===== config.mk =====
export PLATFORM = asap7
export DESIGN_NAME = scrisc_fetch_unit
export DESIGN_NICKNAME = d
export VERILOG_FILES = /design/src/rtl/scrisc_fetch_unit.sv
export SDC_FILE = /design/constraint.sdc
export NUM_CORES = 1
export LEC_CHECK = 0
export BUFFER_PORTS_ARGS = -buffer_cell BUFx4_ASAP7_75t_R
export CAP_MARGIN = 20
export CELL_PAD_IN_SITES_DETAIL_PLACEMENT = 1
export CELL_PAD_IN_SITES_GLOBAL_PLACEMENT = 1
export CORE_AREA = 1.2 1.2 20.2 22.2
export CORNER = TC
export DETAILED_ROUTE_END_ITERATION = 16
export DIE_AREA = 0 0 21.4 23.4
export PLACE_DENSITY = 0.72
export REMOVE_ABC_BUFFERS = 1
export SKIP_LAST_GASP = 1
export SLEW_MARGIN = 25
export SYNTH_ARGS = -nofsm -noshare
export SYNTH_HDL_FRONTEND = slang
export SYNTH_SLANG_ARGS = --single-unit

===== constraint.sdc =====
# times in ps, capacitances in fF
create_clock -name clk -period 690 [get_ports clk]
set_clock_uncertainty 15 [all_clocks]
set_input_delay 103.5 -clock clk [delete_from_list [all_inputs] [get_ports clk]]
set_output_delay 103.5 -clock clk [all_outputs]
set_load 1 [all_outputs]

===== src/rtl/scrisc_fetch_unit.sv =====
// scrisc_fetch_unit
//   Decoupled instruction-fetch front end. Issues fetches on a handshaked
//   instruction-memory port and buffers responses in an in-order prefetch
//   queue. Redirects flush the queue and discard in-flight responses. Decode
//   receives each instruction with its PC and PC+PC_STEP (link value).
//
// Ports
//   clk, reset             clock; asynchronous active-low reset
//   imem_req/addr/gnt      fetch request (issue = imem_req & imem_gnt)
//   imem_rvalid/rdata      in-order, unstallable responses
//   redirect_valid/pc      branch/jump taken: flush and refetch from pc
//   instr_valid/instr      queue head toward decode
//   instr_pc/pcincr        PC of head and PC + PC_STEP
//   instr_ready            decode pops head (instr_valid & instr_ready)
module scrisc_fetch_unit #(
    parameter int              XLEN     = 16,
    parameter int              ILEN     = 16,
    parameter int              DEPTH    = 4,
    parameter logic [XLEN-1:0] RESET_PC = '0,
    parameter int              PC_STEP  = 2
) (
    input  logic            clk,
    input  logic            reset,
    output logic            imem_req,
    output logic [XLEN-1:0] imem_addr,
    input  logic            imem_gnt,
    input  logic            imem_rvalid,
    input  logic [ILEN-1:0] imem_rdata,
    input  logic            redirect_valid,
    input  logic [XLEN-1:0] redirect_pc,
    output logic            instr_valid,
    output logic [ILEN-1:0] instr,
    output logic [XLEN-1:0] instr_pc,
    output logic [XLEN-1:0] instr_pcincr,
    input  logic            instr_ready
);
    localparam int AW = $clog2(DEPTH);
    localparam int CW = AW + 1;
    localparam logic [CW:0]   LP_DEPTH = (CW+1)'(DEPTH);
    localparam logic [XLEN-1:0] LP_STEP = XLEN'(PC_STEP);

    typedef enum logic {S_BOOT, S_RUN} state_t;

    state_t          r_state;
    logic [XLEN-1:0] r_fpc;
    logic [CW-1:0]   r_outst, r_disc, r_cnt;
    logic [AW-1:0]   r_head, r_tail, r_shead, r_stail;
    logic [ILEN-1:0] r_qi  [DEPTH];
    logic [XLEN-1:0] r_qpc [DEPTH];
    logic [XLEN-1:0] r_spc [DEPTH];   // issue-PC shadow, one entry per outstanding fetch

    logic [CW:0] w_occ;
    logic        w_issue, w_push, w_pop;

    // Slots already claimed: buffered entries plus fetches whose data will be kept.
    // Keeping this below DEPTH guarantees every kept response has a free slot.
    assign w_occ    = (CW+1)'(r_cnt) + (CW+1)'(r_outst) - (CW+1)'(r_disc);
    assign imem_req = (r_state == S_RUN) && (w_occ < LP_DEPTH) && ((CW+1)'(r_outst) < LP_DEPTH);
    assign imem_addr = r_fpc;
    assign w_issue  = imem_req & imem_gnt;
    assign w_push   = imem_rvalid & (r_disc == '0);
    assign w_pop    = instr_valid & instr_ready;

    assign instr_valid  = (r_cnt != '0);
    assign instr        = r_qi[r_head];
    assign instr_pc     = r_qpc[r_head];
    assign instr_pcincr = r_qpc[r_head] + LP_STEP;

    always_ff @(posedge clk or negedge reset) begin
        if (!reset) begin
            r_state <= S_BOOT;
            r_fpc   <= RESET_PC;
            r_outst <= '0;
            r_disc  <= '0;
            r_cnt   <= '0;
            r_head  <= '0;
            r_tail  <= '0;
            r_shead <= '0;
            r_stail <= '0;
            for (int i = 0; i < DEPTH; i++) begin
                r_qi[i]  <= '0;
                r_qpc[i] <= '0;
                r_spc[i] <= '0;
            end
        end else begin
            r_state <= S_RUN;

            // Shadow queue tracks every fetch on the bus, kept or discarded,
            // so it is never affected by redirects.
            if (w_issue) begin
                r_spc[r_stail] <= r_fpc;
                r_stail        <= r_stail + AW'(1);
            end
            if (imem_rvalid)
                r_shead <= r_shead + AW'(1);
            r_outst <= r_outst + CW'(w_issue) - CW'(imem_rvalid);

            if (redirect_valid) begin
                // Everything still on the bus after this edge is stale,
                // including a fetch granted right now.
                r_fpc  <= redirect_pc;
                r_disc <= r_outst + CW'(w_issue) - CW'(imem_rvalid);
                r_cnt  <= '0;
                r_head <= '0;
                r_tail <= '0;
            end else begin
                if (w_issue)
                    r_fpc <= r_fpc + LP_STEP;
                if (imem_rvalid && r_disc != '0)
                    r_disc <= r_disc - CW'(1);
                if (w_push) begin
                    r_qi[r_tail]  <= imem_rdata;
                    r_qpc[r_tail] <= r_spc[r_shead];
                    r_tail        <= r_tail + AW'(1);
                end
                if (w_pop)
                    r_head <= r_head + AW'(1);
                r_cnt <= r_cnt + CW'(w_push) - CW'(w_pop);
            end
        end
    end
endmodule


==> results of run 1 <==
-- flip-flops by register name, summed over array words and instances, names as in the netlist --
name	count
r_tail	2
r_stail	2
r_outst	3
r_head	2
r_qi	64
r_qpc	64
imem_addr	16
r_cnt	3
r_disc	3
r_shead	2
r_state	1
r_spc	64
-- worst reg2reg max path: stages, from the launching register on --
cell and delay, ps:
DFFASRHQNx1 74, INVx1 31, FAx1 61, OA21x2 28
AO21x1 26, FAx1 24, XNOR2x2 43, OR5x1 54
BUFx3 39, OR3x1 37, BUFx3 46, NAND2x1 48
OA21x2 26
-- power by group through the flow --
stage	Clock [W]	Sequential (W)	Combinational, W
final	0.000340	0.000656	0.000918
after global routing	0.000361	0.000664	0.000969
after CTS	0.000346	0.000657	0.000926
after detailed placement	0	0.000665	0.000923
after global placement	0	0.000664	0.000913
after floorplan	0	0.000681	0.000676
-- through the flow --
step                power [W]  worst slack (ps)
finish                0.00191              35.5
global route          0.00199              10.3
CTS                   0.00193              35.6
detailed placement    0.00159               130
global placement      0.00158               138
floorplan             0.00136              -159
-- cell usage after synthesis, types with 15 or more instances --
cell / instances / area share (%)
NAND2x1: 219 / 11
AND2x2: 36 / 1.8
OA21x2: 180 / 10
INVx1: 116 / 2.9
OAI21x1: 21 / 1.4
BUFx2: 83 / 3.5
AO21x1: 108 / 5.4
OR3x1: 15 / 0.75
OA211x2: 52 / 3.5
XNOR2x2: 26 / 2.4
OR2x2: 35 / 1.7
NOR2x1: 40 / 2.0
DFFASRHQNx1: 226 / 49
-- layer usage --
metal  wire, um  track usage [%]
M7            0                0
M6            0                0
M5           76             1.55
M4          236             1.77
M3         1750             17.8
M2         1440             20.1
-- cells by family (layout without fill, tap and decap cells) --
family	count (synthesis)	after routing	synth area share [%]
other	1	227	0.0250
adders and majority gates	5	5	0.583
xor gates and xnor gates	38	38	3.49
and+or+nand+nor	376	376	19.0
AOI/OAI and AO/OA	366	366	21.1
DFF	226	226	49.0
buffers and inverters	208	292	6.82
-- layout make-up --
class	instances	area, um2	area share [%]
tie cells	227	9.93	4.89
clock inverters	1	0.0729	0.0359
inverters	117	5.13	2.53
flip-flops and latches	226	85.7	42.2
multi-input cells	785	77.3	38.0
well taps	154	4.49	2.21
clock buffers	48	7.49	3.69
repair buffers	126	13.1	6.46
-- worst min path at each step --
stage                               start                  endpoint  cells past startpoint
global route               redirect_pc[6]  imem_addr[6]$_DFFE_PN0P_                      3
CTS                        redirect_pc[6]  imem_addr[6]$_DFFE_PN0P_                      3
detailed placement  r_qpc[51]$_DFFE_PN0P_     r_qpc[51]$_DFFE_PN0P_                      1
floorplan           r_qpc[50]$_DFFE_PN0P_     r_qpc[50]$_DFFE_PN0P_                      1
finish                              reset      r_outst[0]$_DFF_PN0_                      2
global placement    r_qpc[51]$_DFFE_PN0P_     r_qpc[51]$_DFFE_PN0P_                      1
==> impl_metrics.json, run 1 <==
{
  "cp_top_family": "flip-flops",
  "track_usage_pct": 8.46,
  "layout_commonest_cell": "TIEHIx1",
  "fp.dieArea_um2": 501,
  "cp_max_fo": 60,
  "path_cells": "BUFx10, NAND2x1, OA211x2, AO21x1, AND4x1, AND4x1, XOR2x2, BUFx4",
  "clock_sinks": 226,
  "htreeDepth": 1,
  "syn_area_per_cell_um2": 0.143,
  "first_pass_iters": 4,
  "fin_nets": 1554,
  "cts_tree": "done",
  "io_buffers": 103,
  "rrSetupSlack_ps": 115,
  "cts_root_buf": "BUFx4",
  "intPower_w": 0.00128,
  "drc": 0,
  "dp.cells": 1632,
  "cts_buffer_depth": 3,
  "hold_buffers": 1,
  "antenna_cells": 0,
  "fin_util_pct": 51.6,
  "drv_cap": 0,
  "setup_viol": 0,
  "drt-initial-drc-count": 166,
  "grt_max_degree": 99,
  "min_path_type": "in -> async",
  "startpoint": "r_head[0]$_DFFE_PN0P_",
  "hold_violations": 0,
  "power.net_switching_w": 0.000636,
  "area_growth_pct": 16.2,
  "crit_end": "instr_pcincr[14]",
  "initial_core_util_pct": 44.4,
  "r2r_end": "r_spc[58]$_DFFE_PN0P_",
  "p_comb_share_pct": 47.9,
  "crit_type": "reg -> out",
  "start_kind": "flip-flop",
  "pwr-share-seq_pct": 34.3,
  "pwr_density_cell_mw_per_mm2": 9420,
  "ios": 104,
  "rsz0062_at_grt": "false",
  "hpwl_mm": 2.20,
  "most-common-layout-cells": "227 x TIEHIx1, 226 x DFFASRHQNx1, 219 x NAND2x1",
  "design_area_um2": 203,
  "postCtsSetupRepairBufs": 0,
  "fp.dieW_um": 21.4,
  "clock_latency_ps": 102,
  "slew-limit-headroom_pct": 28.8,
  "ys_types": 26,
  "p_clk_share_pct": 17.8,
  "overflow": 0,
  "path_common_cell": "AND4x1",
  "cp.arrival_ps": 536,
  "post_drt_wl_per_cell_um": 2.08,
  "slew_violations": 0,
  "post_cts_resize_count": 0,
  "finalCritPeriodShare_pct": 94.9,
  "fillers": 2664,
  "post_dp_cell_area_um2": 195,
  "drtAntennaViolNets": 0,
  "crit_path_top_delay_cell": "DFFASRHQNx1",
  "run_status": "finished clean",
  "core_um2": 394,
  "rows": 77,
  "fmax_ghz": 1.53,
  "postSynth.asyncResetShare_pct": 100,
  "syn_area_um2": 175,
  "p_leak_nw": 152,
  "endpoint_kind": "output port",
  "tightest_slew_ps": 228,
  "cts_made_buffers": 28,
  "tns_ps": 0,
  "synthFlopType": "DFFASRHQNx1",
  "drive_gt1_share_pct": 33.8,
  "ys.warnings.count": 1,
  "wirelength_mm": 3.50,
  "gp_congestion": 0.521,
  "path_clk_slew_ps": 16,
  "cp_slowest_stage_delay_ps": 124,
  "yosysSeqAreaShare_pct": 49.0,
  "cp.required_ps": 572,
  "post-route-min-period_ps": 654,
  "r2r_cells": 12,
  "path_depth": 8,
  "die_y_um": 23.4,
  "viasPerCell": 6.85,
  "netSwitchingFraction_pct": 33.2,
  "grt_pass1_vias": 11000,
  "fin_hold_ws_ps": 11.1,
  "grt_pass1_wl_mm": 5.66,
  "vias": 11500,
  "instances_no_fill": 1684,
  "synth_seq_cells": 226,
  "r2r-start": "r_disc[1]$_DFFE_PN0P_",
  "path_buf_inv": 2,
  "irDropWorstVdd_uv": 2260,
  "syn_inst": 1220
}
Power figures use the tool's default switching activity.
==> inputs of run 2 (changes only) <==
clock period = 630 ps   (was 690 ps; I/O delays follow)
==> run 2 against run 1 <==
Worst setup slack got worse by 18 ps. Sequential cell count is the same. Worst hold slack got worse by 1.2 ps. Clock power rose by 11%. Register-to-register slack worse by 49 ps. Final cell count rose by 0.59%. Via count fell by 1.8%. Power grew 10%. Final area rose by 0.34%. Die area unchanged. Combinational power grew 11%.
==> impl_metrics.json, run 2 (synthesis results as in run 1) <==
{
  "run_status": "finished clean",
  "first_pass_iters": 4,
  "pwr-share-seq_pct": 33.6,
  "instances_no_fill": 1694,
  "rsz0062_at_grt": "false",
  "cts_tree": "done",
  "drv_cap": 0,
  "fp.dieArea_um2": 501,
  "fin_nets": 1561,
  "drc": 0,
  "htreeDepth": 1,
  "path_common_cell": "AND4x1",
  "dr_wl_m4_um": 217,
  "intPower_w": 0.00140,
  "drt-initial-drc-count": 336,
  "reg_top3": "r_qi: 64 flops, r_qpc: 64 flops, r_spc: 64 flops",
  "drive_gt1_share_pct": 34.3,
  "cp_slowest_stage_delay_ps": 72,
  "clock_latency_ps": 102,
  "initial_core_util_pct": 44.4,
  "path_buf_inv": 3,
  "setup_viol": 0,
  "post-route-min-period_ps": 613,
  "viasPerCell": 6.69,
  "wl_m2_mm": 1.46,
  "track_usage_pct": 8.60,
  "path_clk_slew_ps": 16,
  "antenna_cells": 0,
  "layout_commonest_cell": "TIEHIx1",
  "grt_pass1_vias": 11000,
  "irDropWorstVdd_uv": 2790,
  "crit_path_top_delay_cell": "DFFASRHQNx1",
  "fillers": 2687,
  "endpoint_kind": "output port",
  "cts_made_buffers": 28,
  "crit_type": "reg -> out",
  "cp.arrival_ps": 503,
  "cts_root_buf": "BUFx4",
  "pwr_density_cell_mw_per_mm2": 10300,
  "die_y_um": 23.4,
  "power.net_switching_w": 0.000702,
  "core_um2": 394,
  "netSwitchingFraction_pct": 33.3,
  "cp.required_ps": 521,
  "path_cells": "BUFx10, BUFx12f, NAND2x1, OA211x2, AO21x1, AND4x1, AND4x1, XOR2x2, BUFx4",
  "p_comb_share_pct": 48.4,
  "ios": 104,
  "drtAntennaViolNets": 0,
  "grt_pass1_wl_mm": 5.76,
  "min_path_type": "in -> reg",
  "io_buffers": 103,
  "vias": 11300,
  "grt_max_degree": 91,
  "fin_hold_ws_ps": 9.92,
  "hold_violations": 0,
  "total_power_w": 0.00211,
  "clock_sinks": 226,
  "gp_congestion": 0.528,
  "fin_ws_ps": 17.1,
  "area_growth_pct": 16.6,
  "finalCritPeriodShare_pct": 97.3,
  "dp.cells": 1633,
  "start_kind": "flip-flop",
  "cts_buffer_depth": 3,
  "most-common-layout-cells": "227 x TIEHIx1, 226 x DFFASRHQNx1, 219 x NAND2x1",
  "post_drt_wl_per_cell_um": 2.11,
  "cp_max_fo": 67,
  "wl_m3_mm": 1.81,
  "cp_top_family": "buffers and inverters",
  "postCtsSetupRepairBufs": 0,
  "pre_cts_ws_ps": 67.7,
  "wirelength_mm": 3.57,
  "p_leak_nw": 153,
  "fmax_ghz": 1.63,
  "rows": 77,
  "slew-limit-headroom_pct": 27.2,
  "p_clk_share_pct": 18.0,
  "hpwl_mm": 2.24,
  "slew_violations": 0,
  "overflow": 0,
  "tightest_slew_ps": 233,
  "fp.dieW_um": 21.4,
  "tns_ps": 0
}
==> run 2: path summary, 6_finish.rpt <==
kind	startpoint	to	slack, ps	cells after the start
max	r_head[0]$_DFFE_PN0P_	instr_pcincr[14]	17	9
min in group asynchronous	reset	r_disc[0]$_DFFE_PN0P_	20	3
min	imem_rdata[0]	r_qi[32]$_DFFE_PN0P_	10	2
min reg2reg	r_qpc[51]$_DFFE_PN0P_	r_qpc[51]$_DFFE_PN0P_	45	1
max in group asynchronous	reset	r_qi[6]$_DFFE_PN0P_	419	4
max reg2reg	r_disc[1]$_DFFE_PN0P_	r_spc[61]$_DFFE_PN0P_	66	12
==> run 2: timing repair <==
action | in CTS | in global routing
endpoints found under the hold margin | 41 | 6
gates resized for setup | 2 | 3
hold buffers | 3 | 5
setup endpoints to repair | 1 | 8
gates cloned | 0 | 1
==> run 2: per-stage QoR <==
stage	cell area, um2	util, %
global placement	195	49.6
floorplan	178	-
detailed placement	195	49.6
finish	204	51.8
CTS	203	51.6
global route	204	51.8
==> run 2: power by group through the flow <==
stage,combinational [W],sequential [W],clock (W)
floorplan,0.000740,0.000746,0
global placement,0.00101,0.000718,0
detailed placement,0.00102,0.000719,0
CTS,0.00103,0.000710,0.000384
global route,0.00108,0.000717,0.000400
finish,0.00102,0.000709,0.000378
==> run 2: layout make-up <==
class                      instances  area, um2  share of cell area [%]
multi-input combinational        785       77.3                    37.9
tap                              154       4.49                    2.20
inverter                         117       5.13                    2.52
sequential                       226       85.7                    42.0
clock buffer                      52       7.67                    3.76
tie                              227       9.93                    4.87
timing repair buffer             133       13.7                    6.73
==> run 2: routing by layer <==
layer	track usage (%)	share of wire (%)
M5	1.60	2.2
M2	20.5	41
M7	0	0
M3	18.2	51
M6	0	0
M4	1.63	6.1
==> inputs of run 3 (changes only) <==
BUFFER_PORTS_ARGS = not set   (was -buffer_cell BUFx4_ASAP7_75t_R)
CAP_MARGIN = 25   (was 20)
CORE_AREA = 1 1 20 22   (was 1.2 1.2 20.2 22.2)
DIE_AREA = 0 0 21 23   (was 0 0 21.4 23.4)
DONT_BUFFER_PORTS = 1   (was not set)
PLACE_DENSITY = 0.69   (was 0.72)
==> run 3 against run 2 <==
Sequential power increased by 0.7%. Die area is 3.5% lower. Largest cell class unchanged. Worst setup slack improved by 11 ps. Count of clock-buffer cells in the layout fell by 3. Final cell count down 3.2%. Critical path type unchanged. Via count is 1.3% lower. Sequential cell count stayed put.
==> impl_metrics.json, run 3 (synthesis results as in run 1) <==
{
  "dp.cells": 1527,
  "fin_nets": 1510,
  "fin_ws_ps": 28.6,
  "netSwitchingFraction_pct": 34.4,
  "die_y_um": 23,
  "cts_tree": "done",
  "cp_max_fo": 48,
  "grt_pass1_vias": 10600,
  "initial_core_util_pct": 44.4,
  "cts_root_buf": "BUFx4",
  "clock_sinks": 226,
  "first_pass_iters": 4,
  "post_drt_wl_per_cell_um": 2.13,
  "drtAntennaViolNets": 0,
  "track_usage_pct": 8.80,
  "fmax_ghz": 1.66,
  "run_status": "finished clean",
  "viasPerCell": 6.82,
  "pwr_density_cell_mw_per_mm2": 9930,
  "design_area_um2": 199,
  "p_clk_share_pct": 19.4,
  "io_buffers": 0,
  "drv_cap": 0,
  "pwr-share-seq_pct": 36.2,
  "crit_path_top_delay_cell": "DFFASRHQNx1",
  "path_cells": "BUFx6f, BUFx12f, NAND2x1, OA211x2, AO21x1, AND4x1, AND4x1, XOR2x2",
  "crit_type": "reg -> out",
  "core_um2": 394,
  "drt-initial-drc-count": 174,
  "start_kind": "flip-flop",
  "setup_viol": 0,
  "irDropWorstVdd_uv": 2690,
  "post_dp_cell_area_um2": 184,
  "p_comb_share_pct": 44.4,
  "hold_violations": 0,
  "post-route-min-period_ps": 601,
  "clock_latency_ps": 101,
  "layout_commonest_cell": "TIEHIx1",
  "rows": 77,
  "min_path_type": "in -> reg",
  "overflow": 0,
  "cp_slowest_stage_delay_ps": 71,
  "endpoint_kind": "output port",
  "power.net_switching_w": 0.000679,
  "drc": 0,
  "tns_ps": 0,
  "path_common_cell": "AND4x1",
  "gp_congestion": 0.536,
  "vias": 11200,
  "tightest_slew_ps": 219,
  "intPower_w": 0.00129,
  "antenna_cells": 0,
  "reg_top3": "r_qi: 64 flops, r_qpc: 64 flops, r_spc: 64 flops",
  "grt_max_degree": 227,
  "fp.dieArea_um2": 483,
  "seqCellArea_um2": 85.7,
  "cts_made_buffers": 28,
  "finalCritPeriodShare_pct": 95.5,
  "postCtsSetupRepairBufs": 0,
  "fin_util_pct": 50.4,
  "rsz0062_at_grt": "false",
  "instances_no_fill": 1640,
  "wirelength_mm": 3.50,
  "hpwl_mm": 2.12,
  "multi_input_area_um2": 77.3,
  "fillers": 2624,
  "htreeDepth": 1,
  "slew_violations": 0,
  "area_growth_pct": 13.6,
  "ios": 104,
  "path_clk_slew_ps": 16,
  "drive_gt1_share_pct": 31.8,
  "slew-limit-headroom_pct": 31.7,
  "pre_cts_ws_ps": 71.5,
  "cp.required_ps": 521,
  "most-common-layout-cells": "227 x TIEHIx1, 226 x DFFASRHQNx1, 219 x NAND2x1",
  "cp.arrival_ps": 492,
  "fp.dieW_um": 21,
  "grt_pass1_wl_mm": 5.55,
  "cts_buffer_depth": 3,
  "p_leak_nw": 148
}
==> run 3: area by class of cell <==
| class | count | area share (%) |
|---|---|---|
| tie | 227 | 5.00 |
| clock buffer | 49 | 3.92 |
| sequential | 226 | 43.1 |
| tap | 154 | 2.26 |
| inverter | 117 | 2.58 |
| timing repair buffer | 82 | 4.24 |
| multi-input combinational | 785 | 38.9 |
==> run 3: repair_timing <==
action,4_1_cts,5_1_grt
pin swaps,0,0
endpoints found under the setup margin,2,3
hold buffers,42,17
hold endpoints to repair,310,71
==> run 3: path summary, 6_finish.rpt <==
| kind | depth (start not counted) | startpoint | slack (ps) | endpoint |
|---|---|---|---|---|
| worst max-delay path | 8 | r_head[0]$_DFFE_PN0P_ | 29 | instr_pcincr[14] |
| worst min-delay path | 2 | imem_rdata[4] | 8 | r_qi[36]$_DFFE_PN0P_ |
| worst max register to register | 13 | r_disc[1]$_DFFE_PN0P_ | 53 | imem_addr[15]$_DFFE_PN0P_ |
| worst min register to register | 1 | r_qpc[50]$_DFFE_PN0P_ | 46 | r_qpc[50]$_DFFE_PN0P_ |
| max in group asynchronous | 4 | reset | 460 | r_qi[0]$_DFFE_PN0P_ |
| min in group asynchronous | 3 | reset | 14 | r_qpc[36]$_DFFE_PN0P_ |
==> run 3: per-stage QoR <==
stage	power, W	hold slack (ps)
global route	0.00206	0.173
detailed placement	0.00158	45.9
finish	0.00197	7.65
global placement	0.00157	45.1
CTS	0.00198	0.533
floorplan	0.00149	43.4
==> run 3: worst max-delay path: cells and delay by family (launching register included) <==
family          cells  cell delay, ps
simple gates        3              96
flops               1              71
xor+xnor            1              29
buf+inv             2              88
compound gates      2              71
==> run 3: metal layers <==
layer  GRT usage (%)  vias up  routed length, um  share of wire, %
M4              2.28       81                259               7.4
M3              18.8      416               1770                51
M2              20.3     6469               1390                40
M6                 0        0                  0                 0
M1                 -     4212                  -                 -
M7                 0        -                  0                 0
M5              1.51        0                 72               2.1
==> run 3: power groups by stage <==
stage | sequential [W] | combinational (W) | clock, W
after floorplan | 0.000746 | 0.000740 | 0
final | 0.000714 | 0.000876 | 0.000384
after detailed placement | 0.000725 | 0.000859 | 0
after global placement | 0.000724 | 0.000849 | 0
after CTS | 0.000716 | 0.000879 | 0.000390
after global routing | 0.000723 | 0.000929 | 0.000404
